--- src/rtl/input_cond_pkg.sv ---
// Shared constants and types for the button input conditioner.
//   STABLE_CYCLES_DEF  : default debounce hold time in clock cycles
//   REPEAT_DELAY_DEF   : default cycles from press to first auto-repeat
//   REPEAT_PERIOD_DEF  : default cycles between later auto-repeats
//   btn_ch_e           : channel index of each physical button
//   rep_phase_e        : auto-repeat phase (waiting first delay / periodic)
package input_cond_pkg;

  localparam int unsigned STABLE_CYCLES_DEF = 1000000;
  localparam int unsigned REPEAT_DELAY_DEF  = 25000000;
  localparam int unsigned REPEAT_PERIOD_DEF = 10000000;

  typedef enum logic [2:0] {
    CHOP  = 3'd0,
    LEFT  = 3'd1,
    RIGHT = 3'd2,
    UP    = 3'd3,
    DOWN  = 3'd4
  } btn_ch_e;

  typedef enum logic {
    RepDelay,
    RepPeriod
  } rep_phase_e;

endpackage

--- src/rtl/debounce_channel.sv ---
// One button channel: two-flop synchroniser, debounce counter, edge pulses
// and auto-repeat generator.
//   clk       : system clock, rising edge
//   rst       : synchronous active-high reset
//   noisy     : raw asynchronous button level, 1 = pressed
//   repeat_en : auto-repeat enable
//   clean     : debounced level
//   rise/fall : one-cycle press/release pulses, aligned with clean changing
//   evt       : one-cycle action pulse (press or auto-repeat)
module debounce_channel
  import input_cond_pkg::*;
#(
  parameter int unsigned STABLE_CYCLES = STABLE_CYCLES_DEF,
  parameter int unsigned REPEAT_DELAY  = REPEAT_DELAY_DEF,
  parameter int unsigned REPEAT_PERIOD = REPEAT_PERIOD_DEF
) (
  input  logic clk,
  input  logic rst,
  input  logic noisy,
  input  logic repeat_en,
  output logic clean,
  output logic rise,
  output logic fall,
  output logic evt
);

  localparam int unsigned CntW    = $clog2(STABLE_CYCLES);
  localparam int unsigned HoldMax = (REPEAT_DELAY > REPEAT_PERIOD) ? REPEAT_DELAY : REPEAT_PERIOD;
  // One extra count of headroom so hold_inc can reach HoldMax without wrapping.
  localparam int unsigned HoldW   = $clog2(HoldMax + 1);

  logic             sync1_q, sync2_q;
  logic [CntW-1:0]  stable_q, stable_d;
  logic             clean_q, clean_d;
  logic             rise_q, rise_d, fall_q, fall_d, evt_q, evt_d;
  logic [HoldW-1:0] hold_q, hold_d, hold_inc;
  rep_phase_e       phase_q, phase_d;
  logic             update;
  logic             rep_pulse;

  always_ff @(posedge clk) begin
    if (rst) begin
      sync1_q  <= 1'b0;
      sync2_q  <= 1'b0;
      stable_q <= '0;
      clean_q  <= 1'b0;
      rise_q   <= 1'b0;
      fall_q   <= 1'b0;
      evt_q    <= 1'b0;
      hold_q   <= '0;
      phase_q  <= RepDelay;
    end else begin
      sync1_q  <= noisy;
      sync2_q  <= sync1_q;
      stable_q <= stable_d;
      clean_q  <= clean_d;
      rise_q   <= rise_d;
      fall_q   <= fall_d;
      evt_q    <= evt_d;
      hold_q   <= hold_d;
      phase_q  <= phase_d;
    end
  end

  always_comb begin
    stable_d  = stable_q;
    clean_d   = clean_q;
    update    = 1'b0;
    hold_inc  = hold_q + HoldW'(1);
    hold_d    = '0;
    phase_d   = RepDelay;
    rep_pulse = 1'b0;

    // Any return to the clean level restarts the debounce window.
    if (sync2_q == clean_q) begin
      stable_d = '0;
    end else if (stable_q == CntW'(STABLE_CYCLES - 1)) begin
      clean_d  = sync2_q;
      stable_d = '0;
      update   = 1'b1;
    end else begin
      stable_d = stable_q + CntW'(1);
    end

    rise_d = update & sync2_q;
    fall_d = update & ~sync2_q;

    // Count only while held and enabled; a clean update (press or release)
    // restarts from zero, so no repeat can coincide with a release.
    if (clean_q && repeat_en && !update) begin
      hold_d  = hold_inc;
      phase_d = phase_q;
      if (phase_q == RepDelay && hold_inc == HoldW'(REPEAT_DELAY)) begin
        rep_pulse = 1'b1;
        hold_d    = '0;
        phase_d   = RepPeriod;
      end else if (phase_q == RepPeriod && hold_inc == HoldW'(REPEAT_PERIOD)) begin
        rep_pulse = 1'b1;
        hold_d    = '0;
      end
    end

    evt_d = rise_d | rep_pulse;
  end

  assign clean = clean_q;
  assign rise  = rise_q;
  assign fall  = fall_q;
  assign evt   = evt_q;

endmodule

--- src/rtl/input_conditioner.sv ---
// Multi-channel button conditioner: N_CH independent debounce/auto-repeat
// channels sharing one clock and synchronous reset.
//   clock_in  : system clock, rising edge
//   reset_in  : synchronous active-high reset
//   noisy_in  : raw asynchronous button levels, 1 = pressed
//   repeat_en : per-channel auto-repeat enable
//   clean_out : debounced levels
//   rise_out  : one-cycle press pulses
//   fall_out  : one-cycle release pulses
//   event_out : one-cycle action pulses (press or auto-repeat)
module input_conditioner
  import input_cond_pkg::*;
#(
  parameter int unsigned N_CH          = 5,
  parameter int unsigned STABLE_CYCLES = STABLE_CYCLES_DEF,
  parameter int unsigned REPEAT_DELAY  = REPEAT_DELAY_DEF,
  parameter int unsigned REPEAT_PERIOD = REPEAT_PERIOD_DEF
) (
  input  logic            clock_in,
  input  logic            reset_in,
  input  logic [N_CH-1:0] noisy_in,
  input  logic [N_CH-1:0] repeat_en,
  output logic [N_CH-1:0] clean_out,
  output logic [N_CH-1:0] rise_out,
  output logic [N_CH-1:0] fall_out,
  output logic [N_CH-1:0] event_out
);

  for (genvar i = 0; i < N_CH; i++) begin : g_ch
    debounce_channel #(
      .STABLE_CYCLES(STABLE_CYCLES),
      .REPEAT_DELAY (REPEAT_DELAY),
      .REPEAT_PERIOD(REPEAT_PERIOD)
    ) u_ch (
      .clk      (clock_in),
      .rst      (reset_in),
      .noisy    (noisy_in[i]),
      .repeat_en(repeat_en[i]),
      .clean    (clean_out[i]),
      .rise     (rise_out[i]),
      .fall     (fall_out[i]),
      .evt      (event_out[i])
    );
  end

endmodule

--- config.mk ---
export PLATFORM = asap7
export DESIGN_NAME = input_conditioner
export DESIGN_NICKNAME = d
export VERILOG_FILES = /design/src/rtl/input_cond_pkg.sv /design/src/rtl/debounce_channel.sv /design/src/rtl/input_conditioner.sv
export SDC_FILE = /design/constraint.sdc
export NUM_CORES = 1
export LEC_CHECK = 0
export BUFFER_PORTS_ARGS = -buffer_cell BUFx3_ASAP7_75t_R
export CAP_MARGIN = 20
export CORE_MARGIN = 1
export CORE_UTILIZATION = 30
export CORNER = BC
export DETAILED_ROUTE_END_ITERATION = 8
export GPL_TIMING_DRIVEN = 0
export HOLD_SLACK_MARGIN = 6.0
export PLACE_DENSITY_LB_ADDON = 0.08
export SLEW_MARGIN = 20
export SYNTH_ARGS = -nofsm -noshare
export SYNTH_HDL_FRONTEND = slang
export SYNTH_SLANG_ARGS = --single-unit
--- constraint.sdc ---
# times in ps, capacitances in fF
create_clock -name clock_in -period 370 [get_ports clock_in]
set_input_delay 55.5 -clock clock_in [delete_from_list [all_inputs] [get_ports clock_in]]
set_output_delay 55.5 -clock clock_in [all_outputs]
set_load 0.5 [all_outputs]
==> results of run 1 <==
## final timing paths
kind / from / to / slack (ps) / cells after the start
max reg2reg: g_ch[3].u_ch.hold_q[7]$_SDFF_PP0_ / g_ch[3].u_ch.hold_q[21]$_SDFF_PP0_ / 49 / 8
min: noisy_in[2] / g_ch[2].u_ch.sync1_q$_SDFF_PP0_ / 8 / 3
min reg2reg: g_ch[2].u_ch.sync1_q$_SDFF_PP0_ / g_ch[2].u_ch.sync2_q$_SDFF_PP0_ / 33 / 1
max: g_ch[3].u_ch.hold_q[7]$_SDFF_PP0_ / g_ch[3].u_ch.hold_q[21]$_SDFF_PP0_ / 49 / 8
## area by class of cell
type / count / area [um^2]
clock inverter: 2 / 0.175
tap: 233 / 6.79
buffer: 72 / 5.95
inverter: 116 / 5.07
clock buffer: 24 / 6.18
multi-input combinational: 979 / 104
sequential: 260 / 75.8
timing repair buffer: 36 / 3.08
fill: 2878 / 425
## what timing repair did
action,4_1_cts,5_1_grt
setup buffers,0,0
hold buffers,5,0
hold endpoints to repair,5,0
resized for setup,0,0
## synth_stat cells, types with 24 or more instances
cell,n,area (um^2)
DFFHQNx1_ASAP7_75t_R,260,75.8
NOR2x1_ASAP7_75t_R,66,5.77
NAND2x1_ASAP7_75t_R,75,6.56
OR5x1_ASAP7_75t_R,40,4.67
OR3x1_ASAP7_75t_R,98,8.57
OR4x1_ASAP7_75t_R,67,6.84
AND4x1_ASAP7_75t_R,50,5.10
OAI21x1_ASAP7_75t_R,51,5.95
XOR2x2_ASAP7_75t_R,39,6.25
OR2x2_ASAP7_75t_R,50,4.37
INVx1_ASAP7_75t_R,116,5.07
OA211x2_ASAP7_75t_R,28,3.27
AND3x1_ASAP7_75t_R,144,12.6
XNOR2x2_ASAP7_75t_R,59,9.46
BUFx2_ASAP7_75t_R,54,3.94
NOR3x1_ASAP7_75t_R,24,3.85
AND2x2_ASAP7_75t_R,67,5.86
## flip-flops by register name, indices dropped and copies added, names as in the netlist
name	cells
g_ch.u_ch.rise	5
g_ch.u_ch.fall	5
g_ch.u_ch.sync2_q	5
g_ch.u_ch.hold_q	125
g_ch.u_ch.evt	5
g_ch.u_ch.sync1_q	5
g_ch.u_ch.stable_q	100
g_ch.u_ch.phase_q	5
g_ch.u_ch.clean	5
## cell families after synthesis
logic type	after synthesis
AOI/OAI and AO/OA	152
xor gates and xnor gates	99
buffers and inverters	188
DFF	260
and+or+nand+nor	728
## metrics by stage
step	total power [W]	hold WS [ps]	utilization	area, um^2	cells
2_1_floorplan	0.00111	32.8	-	191	1427
3_3_place_gp	0.00112	33.3	0.317	200	1691
3_5_place_dp	0.00112	33.1	0.317	200	1691
4_1_cts	0.00197	7.45	0.328	207	1722
5_1_grt	0.00199	7.30	0.328	207	1722
6_report	0.00194	8.14	0.328	207	1722
## critical path: stages, from the launching register on
cell	delay, ps
DFFHQNx1_ASAP7_75t_R	53
OR4x1_ASAP7_75t_R	42
OR4x1_ASAP7_75t_R	45
XOR2x2_ASAP7_75t_R	35
AND5x1_ASAP7_75t_R	30
AND5x1_ASAP7_75t_R	35
AOI22x1_ASAP7_75t_R	26
BUFx3_ASAP7_75t_R	29
AND3x1_ASAP7_75t_R	16
## power groups by stage
stage	registers, W	clock network (W)	logic [W]
floorplan	0.00110	0	0.0000120
global placement	0.00110	0	0.0000199
detailed placement	0.00110	0	0.0000198
CTS	0.00106	0.000880	0.0000211
global route	0.00106	0.000910	0.0000217
finish	0.00106	0.000856	0.0000202
## layer usage
metal	vias up	GRT usage
M3	311	0.118
M7	-	0
M6	0	0
M5	0	0.00886
M1	5134	-
M4	48	0.0104
M2	6922	0.152
==> metrics.log, run 1 <==
[metrics] Floorplan Core Area: 632 um^2
[metrics] maximum ir drop on the vdd rail: 3.67 mV
[metrics] number of nets in the layout: 1493
[metrics] most used cells in the layout excluding fill and tap cells: DFFHQNx1_ASAP7_75t_R, AND3x1_ASAP7_75t_R, INVx1_ASAP7_75t_R, OR3x1_ASAP7_75t_R, NAND2x1_ASAP7_75t_R
[metrics] switching power total: 0.000404 W
[metrics] height of the chip: 27.2 um
[metrics] Seq/Total Area, Yosys: 0.397
[metrics] iteration count of the initial detailed-routing pass: 4
[metrics] vias in the first global route: 11500
[metrics] TritonCTS clock tree: built
[metrics] fraction of power consumed by sequential logic: 0.548
[metrics] Primary FF master, synth: DFFHQNx1_ASAP7_75t_R
[metrics] Critical Path End Type: flip-flop
[metrics] endpoint arrival time on the critical path: 382 ps
[metrics] number of design rule violations left after detail routing: 0
[metrics] pre-CTS setup slack: 51.5 ps
[metrics] number of buffer cells added on primary ports: 31
[metrics] number of failing setup endpoints in the final timing report: 0
[metrics] most frequent standard cell in the layout excluding fill and tap cells: DFFHQNx1_ASAP7_75t_R
[metrics] outcome: finished, final reports clean
[metrics] total number of vias: 12400
[metrics] final wirelength: 3.73 mm
[metrics] max_slew headroom: 0.799
[metrics] net switching fraction of the power: 0.208
[metrics] final number of hold-violating endpoints: 0
[metrics] Row Count: 93
[metrics] insertion delay of the later-clocked pin in the worst-skew pair: 68 ps
[metrics] parity-gate share of the synthesized area counting xor and xnor cells: 0.0832
[metrics] Max-cap violations: 0
[metrics] internal power of the cells: 0.00154 W
[metrics] number of antenna-violating nets in the routed design: 0
[metrics] GR Util All Layers: 0.0595
[metrics] count of inserted antenna diode cells: 0
[metrics] worst clock skew: 8.57 ps
[metrics] global-route wire length before repair: 5.84 mm
[metrics] min cycle time layout: 321 ps
[metrics] syn avg cell area: 0.134 um^2
[metrics] layout cell share with drive strength beyond 1: 0.289
[metrics] post-synthesis compound-gate area fraction: 0.0972
[metrics] Max Used Layer: M5
[metrics] global placement routability congestion: 0.548
[metrics] clock buffers created by TritonCTS: 16
[metrics] net count after synthesis: 1439
[metrics] clock sinks: 260
[metrics] clock slew at the register clock pins of the worst setup and hold paths: 17 ps
[metrics] worst-margin pin slew: 64.2 ps
[metrics] Initial DRC Count: 327
[metrics] post-route setup slack: 48.5 ps
[metrics] clock share of power: 0.441
[metrics] Netlist Area Pre-Place: 191 um^2
[metrics] simple-gate area share of the yosys netlist: 0.365
[metrics] sum of overflow across all layers after global routing: 0
[metrics] number of library cell types mapped by synthesis: 41
[metrics] worst path required time: 430 ps
[metrics] die boundary width: 27.2 um
[metrics] period utilisation layout: 0.869
[metrics] classification of the worst setup path: reg2reg
[metrics] HPWL after detailed placement: 2.73 mm
[metrics] main combinational cell family by area after synthesis: simple AND/OR/NAND/NOR gates
[metrics] setup repair after global routing missed its margin: false
[metrics] element type at the critical path start: flip-flop
[metrics] cells after synthesis: 1427
[metrics] initial core utilization: 0.302
[metrics] Fmax achieved: 3110 MHz
[metrics] clock root cell: BUFx8_ASAP7_75t_R
[metrics] adder-cell area share of the yosys netlist: 0
[metrics] top fanout value on the critical path: 10
[metrics] number of placed I/O pins: 32
[metrics] power share of the combinational group: 0.010
[metrics] flip-flop and latch count after synthesis: 260
[metrics] pin count of the biggest net entering global routing: 23
[metrics] Yosys Warn Count: 1
[metrics] reported leakage power: 132 nW
[metrics] DIE AREA: 741 um^2
[metrics] Layout area overhead: 8.50%
[metrics] post-DR wirelength/cell: 2.16 um
[metrics] Max Slew Vio Count: 0
[metrics] Detail Route M3 WL: 1.76 mm
[metrics] Pwr per Cell Area: 9360 nW/um^2
[metrics] Max Buffers Root-to-Sink: 3
[metrics] H-tree levels: 1
[metrics] classification of the worst-slack hold path: in2reg
[metrics] Setup TNS Final: 0 ps
[metrics] share of async-settable or async-resettable flops after synthesis: 0
[metrics] M4 wirelength from detailed routing: 166 um
[metrics] Vias/cell: 7.21
[metrics] M2 wire length: 1.74 mm
(Power assumes the default switching activity.)
==> run 2, diff against run 1 <==
- ABC_AREA: not set -> 1
- clock period: 370 -> 360 ps (I/O delays scaled with it)
==> run 2 against run 1 <==
  * Critical path depth grew 5
  * Sequential power is essentially flat
  * Combinational power grew 15%
  * Largest cell class unchanged
==> metrics.log, run 2 <==
[metrics] period utilisation layout: 0.896 (+0.0273)
[metrics] final number of hold-violating endpoints: 0 (unchanged)
[metrics] reported leakage power: 155 nW (+18%)
[metrics] net count after synthesis: 2029 (+41%)
[metrics] slack of the worst reg-to-reg path: 37 ps (-11 ps)
[metrics] clock slew at the register clock pins of the worst setup and hold paths: 15 ps (-3 ps)
[metrics] leading cell types by count after synthesis: NAND2x1_ASAP7_75t_R, NOR2x1_ASAP7_75t_R, INVx1_ASAP7_75t_R
[metrics] worst-case reg-to-reg path depth: 13 (+5)
[metrics] post-route cell area: 266 um^2 (+29%)
[metrics] worst slack on hold paths: 13.9 ps (+5.79 ps)
[metrics] Max Slew Vio Count: 0 (unchanged)
[metrics] number of failing setup endpoints in the final timing report: 0 (unchanged)
[metrics] Critical Path End Type: flip-flop
[metrics] Detail Route M3 WL: 2.07 mm (+17%)
[metrics] Worst path top cell family by delay: simple AND/OR/NAND/NOR gates
[metrics] pin count of the biggest net entering global routing: 23 (unchanged)
[metrics] Netlist Area Pre-Place: 247 um^2 (+29%)
[metrics] Critical-path top delay cell: DFFHQNx1_ASAP7_75t_R
[metrics] registers with the most flip-flops: g_ch.u_ch.hold_q x125, g_ch.u_ch.stable_q x100
[metrics] Floorplan Core Area: 811 um^2 (+28%)
[metrics] Max Buffers Root-to-Sink: 3 (unchanged)
[metrics] most frequent standard cell in the layout excluding fill and tap cells: NAND2x1_ASAP7_75t_R
[metrics] critical path capture point: g_ch[4].u_ch.hold_q[23]$_SDFF_PP0_
[metrics] critical path cell sequence: NOR2x1 -> NAND2x1 -> NOR2x2 -> NAND2x1 -> NOR2x1 -> INVx1 -> NAND2x1 -> NAND3x1 -> NOR2x1 -> NAND2x1 -> NAND2x2 -> BUFx12f -> NOR3x1
[metrics] post-CTS setup buffer count: 0 (unchanged)
[metrics] number of nets in the layout: 2091 (+40%)
[metrics] global placement routability congestion: 0.543 (-0.91%)
[metrics] Vias/cell: 6.15 (-15%)
[metrics] Fmax achieved: 3100 MHz (-0.35%)
[metrics] worst clock skew: 6.83 ps (-1.74 ps)
[metrics] min cycle time layout: 323 ps (+1.13 ps)
[metrics] clock sinks: 260 (unchanged)
[metrics] post-DR wirelength/cell: 1.86 um (-14%)
[metrics] Pwr per Cell Area: 8090 nW/um^2 (-14%)
[metrics] peak per-stage delay on the critical path: 50 ps (-3 ps)
[metrics] total number of vias: 14500 (+17%)
[metrics] insertion delay of the later-clocked pin in the worst-skew pair: 69 ps (about the same)
[metrics] Final Power: 0.00216 W (+11%)
[metrics] vias in the first global route: 14100 (+23%)
[metrics] number of flip-flops in the largest register: 125 (unchanged)
[metrics] flip-flop and latch count after synthesis: 260 (unchanged)
[metrics] clock buffers created by TritonCTS: 18 (+2)
[metrics] CTS resizes: 0 (unchanged)
[metrics] launch point of the worst path: g_ch[4].u_ch.hold_q[4]$_SDFF_PP0_
[metrics] outcome: finished, final reports clean
[metrics] final wirelength: 4.38 mm (+17%)
[metrics] CP most frequent cell: NAND2x1_ASAP7_75t_R
[metrics] layout filler cell count: 3891 (+35%)
[metrics] Seq/Total Area, Yosys: 0.307 (-0.0903)
[metrics] Setup TNS Final: 0 ps (unchanged)
[metrics] number of library cell types mapped by synthesis: 30 (-27%)
[metrics] footprint of the multi-input gates: 153 um^2 (+47%)
[metrics] Initial DRC Count: 212 (-35%)
[metrics] Yosys top cell by area: DFFHQNx1_ASAP7_75t_R
[metrics] top fanout value on the critical path: 10 (unchanged)
[metrics] worst path required time: 413 ps (-18 ps)
[metrics] most common cell in the synthesized netlist: NAND2x1_ASAP7_75t_R
[metrics] number of design rule violations left after detail routing: 0 (unchanged)
[metrics] top area cells in the synthesized netlist: DFFHQNx1_ASAP7_75t_R, NAND2x1_ASAP7_75t_R, NOR2x1_ASAP7_75t_R
[metrics] TritonCTS clock tree: built
[metrics] worst-margin pin slew: 75.8 ps (+11.6 ps)
[metrics] global-route wire length before repair: 7.07 mm (+21%)
[metrics] Yosys Warn Count: 1 (unchanged)
[metrics] cells after synthesis: 2017 (+41%)
[metrics] element type at the critical path start: flip-flop
[metrics] standard cell area after detailed placement: 257 um^2 (+28%)
[metrics] clock root cell: BUFx8_ASAP7_75t_R
[metrics] max_slew headroom: 0.763 (-0.0363)
[metrics] Max-cap violations: 0 (unchanged)
[metrics] instance count along the most critical hold path: 5 (+2)
[metrics] Levels on crit path: 13 (+5)
[metrics] classification of the worst-slack hold path: in2reg
[metrics] worst flop-to-flop path endpoint: g_ch[4].u_ch.hold_q[23]$_SDFF_PP0_
[metrics] number of buffer cells added on primary ports: 31 (unchanged)
[metrics] M4 wirelength from detailed routing: 118 um (-29%)
[metrics] initial core utilization: 0.304 (+0.00235)
[metrics] count of inserted antenna diode cells: 0 (unchanged)
[metrics] syn avg cell area: 0.122 um^2 (-8.4%)
[metrics] setup repair after global routing missed its margin: false
[metrics] register with the most flip-flops: g_ch.u_ch.hold_q
[metrics] die boundary width: 30.7 um (+13%)
[metrics] GR Util All Layers: 0.0571 (-0.00236)
[metrics] classification of the worst setup path: reg2reg
[metrics] DIE AREA: 942 um^2 (+27%)
[metrics] M2 wire length: 2.11 mm (+21%)
[metrics] H-tree levels: 1 (unchanged)
[metrics] Layout area overhead: 7.86%
[metrics] sum of overflow across all layers after global routing: 0 (unchanged)
[metrics] height of the chip: 30.7 um (+13%)
[metrics] HPWL after detailed placement: 3.43 mm (+26%)
[metrics] post-route core utilization: 0.328 (+0.000609)
[metrics] share of async-settable or async-resettable flops after synthesis: 0 (unchanged)
[metrics] number of antenna-violating nets in the routed design: 0 (unchanged)
[metrics] layout cell share with drive strength beyond 1: 0.174 (-0.115)
[metrics] most used cells in the layout excluding fill and tap cells: NAND2x1_ASAP7_75t_R, NOR2x1_ASAP7_75t_R, INVx1_ASAP7_75t_R, DFFHQNx1_ASAP7_75t_R, NOR3x1_ASAP7_75t_R
[metrics] Primary FF master, synth: DFFHQNx1_ASAP7_75t_R
[metrics] iteration count of the initial detailed-routing pass: 4 (unchanged)
[metrics] number of placed I/O pins: 32 (unchanged)
[metrics] area share of the leading cell type in the synthesized netlist: 0.307 (-0.0903)
[metrics] Buffers & Inverters on Critical Path: 2 (+1)
[metrics] Row Count: 105 (+13%)
[metrics] launch point of the worst reg-to-reg path: g_ch[4].u_ch.hold_q[4]$_SDFF_PP0_
[metrics] area taken by flip-flops and latches: 75.8 um^2 (unchanged)
[metrics] Hold-fix buffers, CTS: 11 (+6)
[metrics] endpoint arrival time on the critical path: 375 ps (-7 ps)
[metrics] maximum ir drop on the vdd rail: 3.95 mV (+7.6%)
run 2: cell types whose count changed after synthesis, sizes merged, moves of 71 or more:
cell | before | now
OR3 | 101 | 2
NAND2 | 75 | 408
AND3 | 160 | 89
INV | 116 | 287
NOR3 | 24 | 150
NOR2 | 66 | 387
run 2: worst min-delay path: stages:
cell	delay [ps]
BUFx3_ASAP7_75t_R	10
INVx1_ASAP7_75t_R	6
NOR2x1_ASAP7_75t_R	13
OAI21x1_ASAP7_75t_R	7
NAND2x1_ASAP7_75t_R	5
run 2: worst min-delay path by stage:
stage,from,end,slack [ps]
after floorplan,g_ch[0].u_ch.sync1_q$_SDFF_PP0_,g_ch[0].u_ch.sync2_q$_SDFF_PP0_,33
after global placement,g_ch[2].u_ch.sync1_q$_SDFF_PP0_,g_ch[2].u_ch.sync2_q$_SDFF_PP0_,33
after detailed placement,g_ch[3].u_ch.sync1_q$_SDFF_PP0_,g_ch[3].u_ch.sync2_q$_SDFF_PP0_,33
after CTS,reset_in,g_ch[4].u_ch.fall$_SDFF_PP0_,10
after global routing,reset_in,g_ch[4].u_ch.fall$_SDFF_PP0_,12
final,repeat_en[0],g_ch[0].u_ch.evt$_SDFF_PP0_,14
run 2: final cells by class:
type	count	share of cell area
multi-input combinational	1418	0.573
clock buffer	24	0.0273
sequential	260	0.285
timing repair buffer	42	0.0132
clock inverter	8	0.00361
tap	263	0.0288
buffer	52	0.0218
inverter	287	0.0477
run 2: through the flow:
stage / worst slack (ps) / std cells
2_1_floorplan: 77.2 / 2017
3_3_place_gp: 42.2 / 2311
3_5_place_dp: 44.8 / 2311
4_1_cts: 36.9 / 2354
5_1_grt: 21.4 / 2354
6_report: 37.4 / 2354
run 2: cells by family (layout without fill, tap and decap cells):
kind of cell | count (synthesis) | count (layout) | share of synthesized area
AOI/OAI and AO/OA | 136 | 136 | 0.0607
xor gates and xnor gates | 100 | 100 | 0.0649
buffers and inverters | 339 | 413 | 0.0749
DFF | 260 | 260 | 0.307
and+or+nand+nor | 1182 | 1182 | 0.493
run 2: where the power goes:
group,internal (W),switching (W)
clock,0.000591,0.000449
sequential,0.00109,0.00000208
combinational,0.0000106,0.0000126
run 2: routing by layer:
layer  track usage  vias to the layer above  part of all wire
M1               -                     6352                 -
M2           0.146                     7874              0.48
M3           0.114                      204              0.47
M4         0.00861                       44             0.027
M5         0.00834                        0             0.018
M6               0                        0                 0
M7               0                        -                 0
==> run 3, diff against run 2 <==
- CTS_CLUSTER_SIZE: not set -> 25
- RECOVER_POWER: not set -> 50
==> run 3 against run 2 <==
  * Clock-buffer cell count unchanged
  * Clock power about the same
  * Clock skew down 0.093 ps
  * Power about the same
  * Design area down 0.22%
  * First-iteration DRC count down 9.4%
  * Critical path depth down 1
  * Combinational power about the same
  * Flip-flop and latch count unchanged
  * Global-route usage unchanged
  * Worst hold slack worse by 0.13 ps
  * Highest routed layer unchanged
  * Via count down 0.29%
==> metrics.log, run 3 (synthesized netlist as in run 2, its figures left out) <==
[metrics] TritonCTS clock tree: built
[metrics] number of failing setup endpoints in the final timing report: 0 (unchanged)
[metrics] Buffers & Inverters on Critical Path: 2 (unchanged)
[metrics] maximum ir drop on the vdd rail: 3.95 mV (about the same)
[metrics] Pwr per Cell Area: 8110 nW/um^2 (+0.23%)
[metrics] worst-margin pin slew: 74.8 ps (-0.945 ps)
[metrics] post-route cell area: 266 um^2 (-0.22%)
[metrics] global-route wire length before repair: 7.07 mm (unchanged)
[metrics] global placement routability congestion: 0.543 (unchanged)
[metrics] Setup TNS Final: 0 ps (unchanged)
[metrics] H-tree levels: 1 (unchanged)
[metrics] number of flip-flops in the largest register: 125 (unchanged)
[metrics] number of placed I/O pins: 32 (unchanged)
[metrics] Initial DRC Count: 192 (-9.4%)
[metrics] Max-cap violations: 0 (unchanged)
[metrics] clock root cell: BUFx8_ASAP7_75t_R
[metrics] HPWL after detailed placement: 3.43 mm (unchanged)
[metrics] standard cell area after detailed placement: 257 um^2 (unchanged)
[metrics] initial core utilization: 0.304 (unchanged)
[metrics] number of nets in the layout: 2091 (unchanged)
[metrics] registers with the most flip-flops: g_ch.u_ch.hold_q x125, g_ch.u_ch.stable_q x100
[metrics] number of buffer cells added on primary ports: 31 (unchanged)
[metrics] worst path required time: 414 ps (about the same)
[metrics] clock buffers created by TritonCTS: 18 (unchanged)
[metrics] Row Count: 105 (unchanged)
[metrics] top fanout value on the critical path: 10 (unchanged)
[metrics] min cycle time layout: 332 ps (+8.96 ps)
[metrics] height of the chip: 30.7 um (unchanged)
[metrics] worst clock skew: 6.74 ps (-0.0931 ps)
[metrics] iteration count of the initial detailed-routing pass: 4 (unchanged)
[metrics] most frequent standard cell in the layout excluding fill and tap cells: NAND2x1_ASAP7_75t_R
[metrics] CTS resizes: 0 (unchanged)
[metrics] layout cell share with drive strength beyond 1: 0.171 (-0.00239)
[metrics] CP most frequent cell: NAND2x1_ASAP7_75t_R
[metrics] Max Buffers Root-to-Sink: 3 (unchanged)
[metrics] vias in the first global route: 14100 (unchanged)
[metrics] Floorplan Core Area: 811 um^2 (unchanged)
[metrics] most used cells in the layout excluding fill and tap cells: NAND2x1_ASAP7_75t_R, NOR2x1_ASAP7_75t_R, INVx1_ASAP7_75t_R, DFFHQNx1_ASAP7_75t_R, NOR3x1_ASAP7_75t_R
[metrics] Fmax achieved: 3020 MHz (-2.7%)
[metrics] critical path cell sequence: NOR2x2 -> NAND2x1 -> NOR2x2 -> AND2x2 -> XNOR2x2 -> INVx1 -> NAND2x1 -> NOR3x1 -> NAND2x1 -> NAND2x2 -> BUFx12f -> NOR3x1
[metrics] M2 wire length: 2.11 mm (unchanged)
[metrics] max_slew headroom: 0.766 (+0.00295)
[metrics] die boundary width: 30.7 um (unchanged)
[metrics] DIE AREA: 942 um^2 (unchanged)
[metrics] number of design rule violations left after detail routing: 0 (unchanged)
[metrics] sum of overflow across all layers after global routing: 0 (unchanged)
[metrics] classification of the worst-slack hold path: in2reg
[metrics] Detail Route M3 WL: 2.07 mm (about the same)
[metrics] register with the most flip-flops: g_ch.u_ch.hold_q
[metrics] final wirelength: 4.38 mm (about the same)
[metrics] total number of vias: 14400 (-0.29%)
[metrics] element type at the critical path start: flip-flop
[metrics] insertion delay of the later-clocked pin in the worst-skew pair: 69 ps (about the same)
[metrics] period utilisation layout: 0.921 (+0.0249)
[metrics] setup repair after global routing missed its margin: false
[metrics] count of inserted antenna diode cells: 0 (unchanged)
[metrics] final number of hold-violating endpoints: 0 (unchanged)
[metrics] outcome: finished, final reports clean
[metrics] Max Used Layer: M5
[metrics] clock slew at the register clock pins of the worst setup and hold paths: 15 ps (about the same)
[metrics] Critical Path End Type: flip-flop
[metrics] Worst path top cell family by delay: simple AND/OR/NAND/NOR gates
[metrics] peak per-stage delay on the critical path: 53 ps (+3 ps)
[metrics] endpoint arrival time on the critical path: 385 ps (+10 ps)
[metrics] clock sinks: 260 (unchanged)
[metrics] Max Slew Vio Count: 0 (unchanged)
[metrics] Layout area overhead: 7.62%
[metrics] number of antenna-violating nets in the routed design: 0 (unchanged)
[metrics] GR Util All Layers: 0.0571 (unchanged)
[metrics] Critical-path top delay cell: DFFHQNx1_ASAP7_75t_R
[metrics] Vias/cell: 6.13 (-0.29%)
[metrics] reported leakage power: 154 nW (-0.54%)
[metrics] pin count of the biggest net entering global routing: 23 (unchanged)
[metrics] classification of the worst setup path: reg2reg
[metrics] post-DR wirelength/cell: 1.86 um (about the same)
[metrics] M4 wirelength from detailed routing: 115 um (-2.5%)
==> run 3: worst min-delay path: stages <==
cell	delay [ps]
BUFx3_ASAP7_75t_R	10
INVx1_ASAP7_75t_R	6
NOR2x1_ASAP7_75t_R	13
OAI21x1_ASAP7_75t_R	7
NAND2x1_ASAP7_75t_R	5
==> run 3: final timing paths <==
check / endpoint / startpoint / depth (start not counted) / slack [ps]
hold / removal: g_ch[0].u_ch.evt$_SDFF_PP0_ / repeat_en[0] / 5 / 14
setup / recovery: g_ch[1].u_ch.hold_q[10]$_SDFF_PP0_ / g_ch[1].u_ch.hold_q[0]$_SDFF_PP0_ / 12 / 28
hold reg to reg: g_ch[2].u_ch.sync2_q$_SDFF_PP0_ / g_ch[2].u_ch.sync1_q$_SDFF_PP0_ / 1 / 33
setup reg to reg: g_ch[1].u_ch.hold_q[10]$_SDFF_PP0_ / g_ch[1].u_ch.hold_q[0]$_SDFF_PP0_ / 12 / 28
==> run 3: cell type report <==
class                   count  area [um^2]
fillers                  3903          545
repair buffers             42         3.21
flip-flops and latches    260         75.8
inverters                 287         12.7
multi-input cells        1418          152
well taps                 263         7.67
plain buffers              52         5.82
clock buffers              24         7.28
clock inverters             8        0.962
==> run 3: what timing repair did <==
item | CTS | global route
hold buffers | 11 | 0
setup buffers | 0 | 0
endpoints found under the hold margin | 6 | 0
==> run 3: where the power goes <==
part / switching (W) / internal [W]
registers: 0.00000209 / 0.00109
clock network: 0.000449 / 0.000591
logic: 0.0000125 / 0.0000105
total: 0.000464 / 0.00169
==> run 3: routing by layer <==
metal | track usage | vias up
M6 | 0 | 0
M7 | 0 | -
M5 | 0.00834 | 0
M1 | - | 6352
M3 | 0.114 | 202
M2 | 0.146 | 7832
M4 | 0.00861 | 46
==> run 3: stage by stage <==
stage / util / total power (W) / setup WS (ps) / hold slack [ps] / cells
after floorplan: - / 0.00114 / 77.2 / 32.8 / 2017
after global placement: 0.317 / 0.00115 / 42.2 / 33.4 / 2311
after detailed placement: 0.317 / 0.00115 / 44.8 / 33.1 / 2311
after CTS: 0.328 / 0.00219 / 36.9 / 9.74 / 2354
after global routing: 0.328 / 0.00222 / 10.8 / 12.7 / 2354
final: 0.328 / 0.00216 / 28.4 / 13.8 / 2354
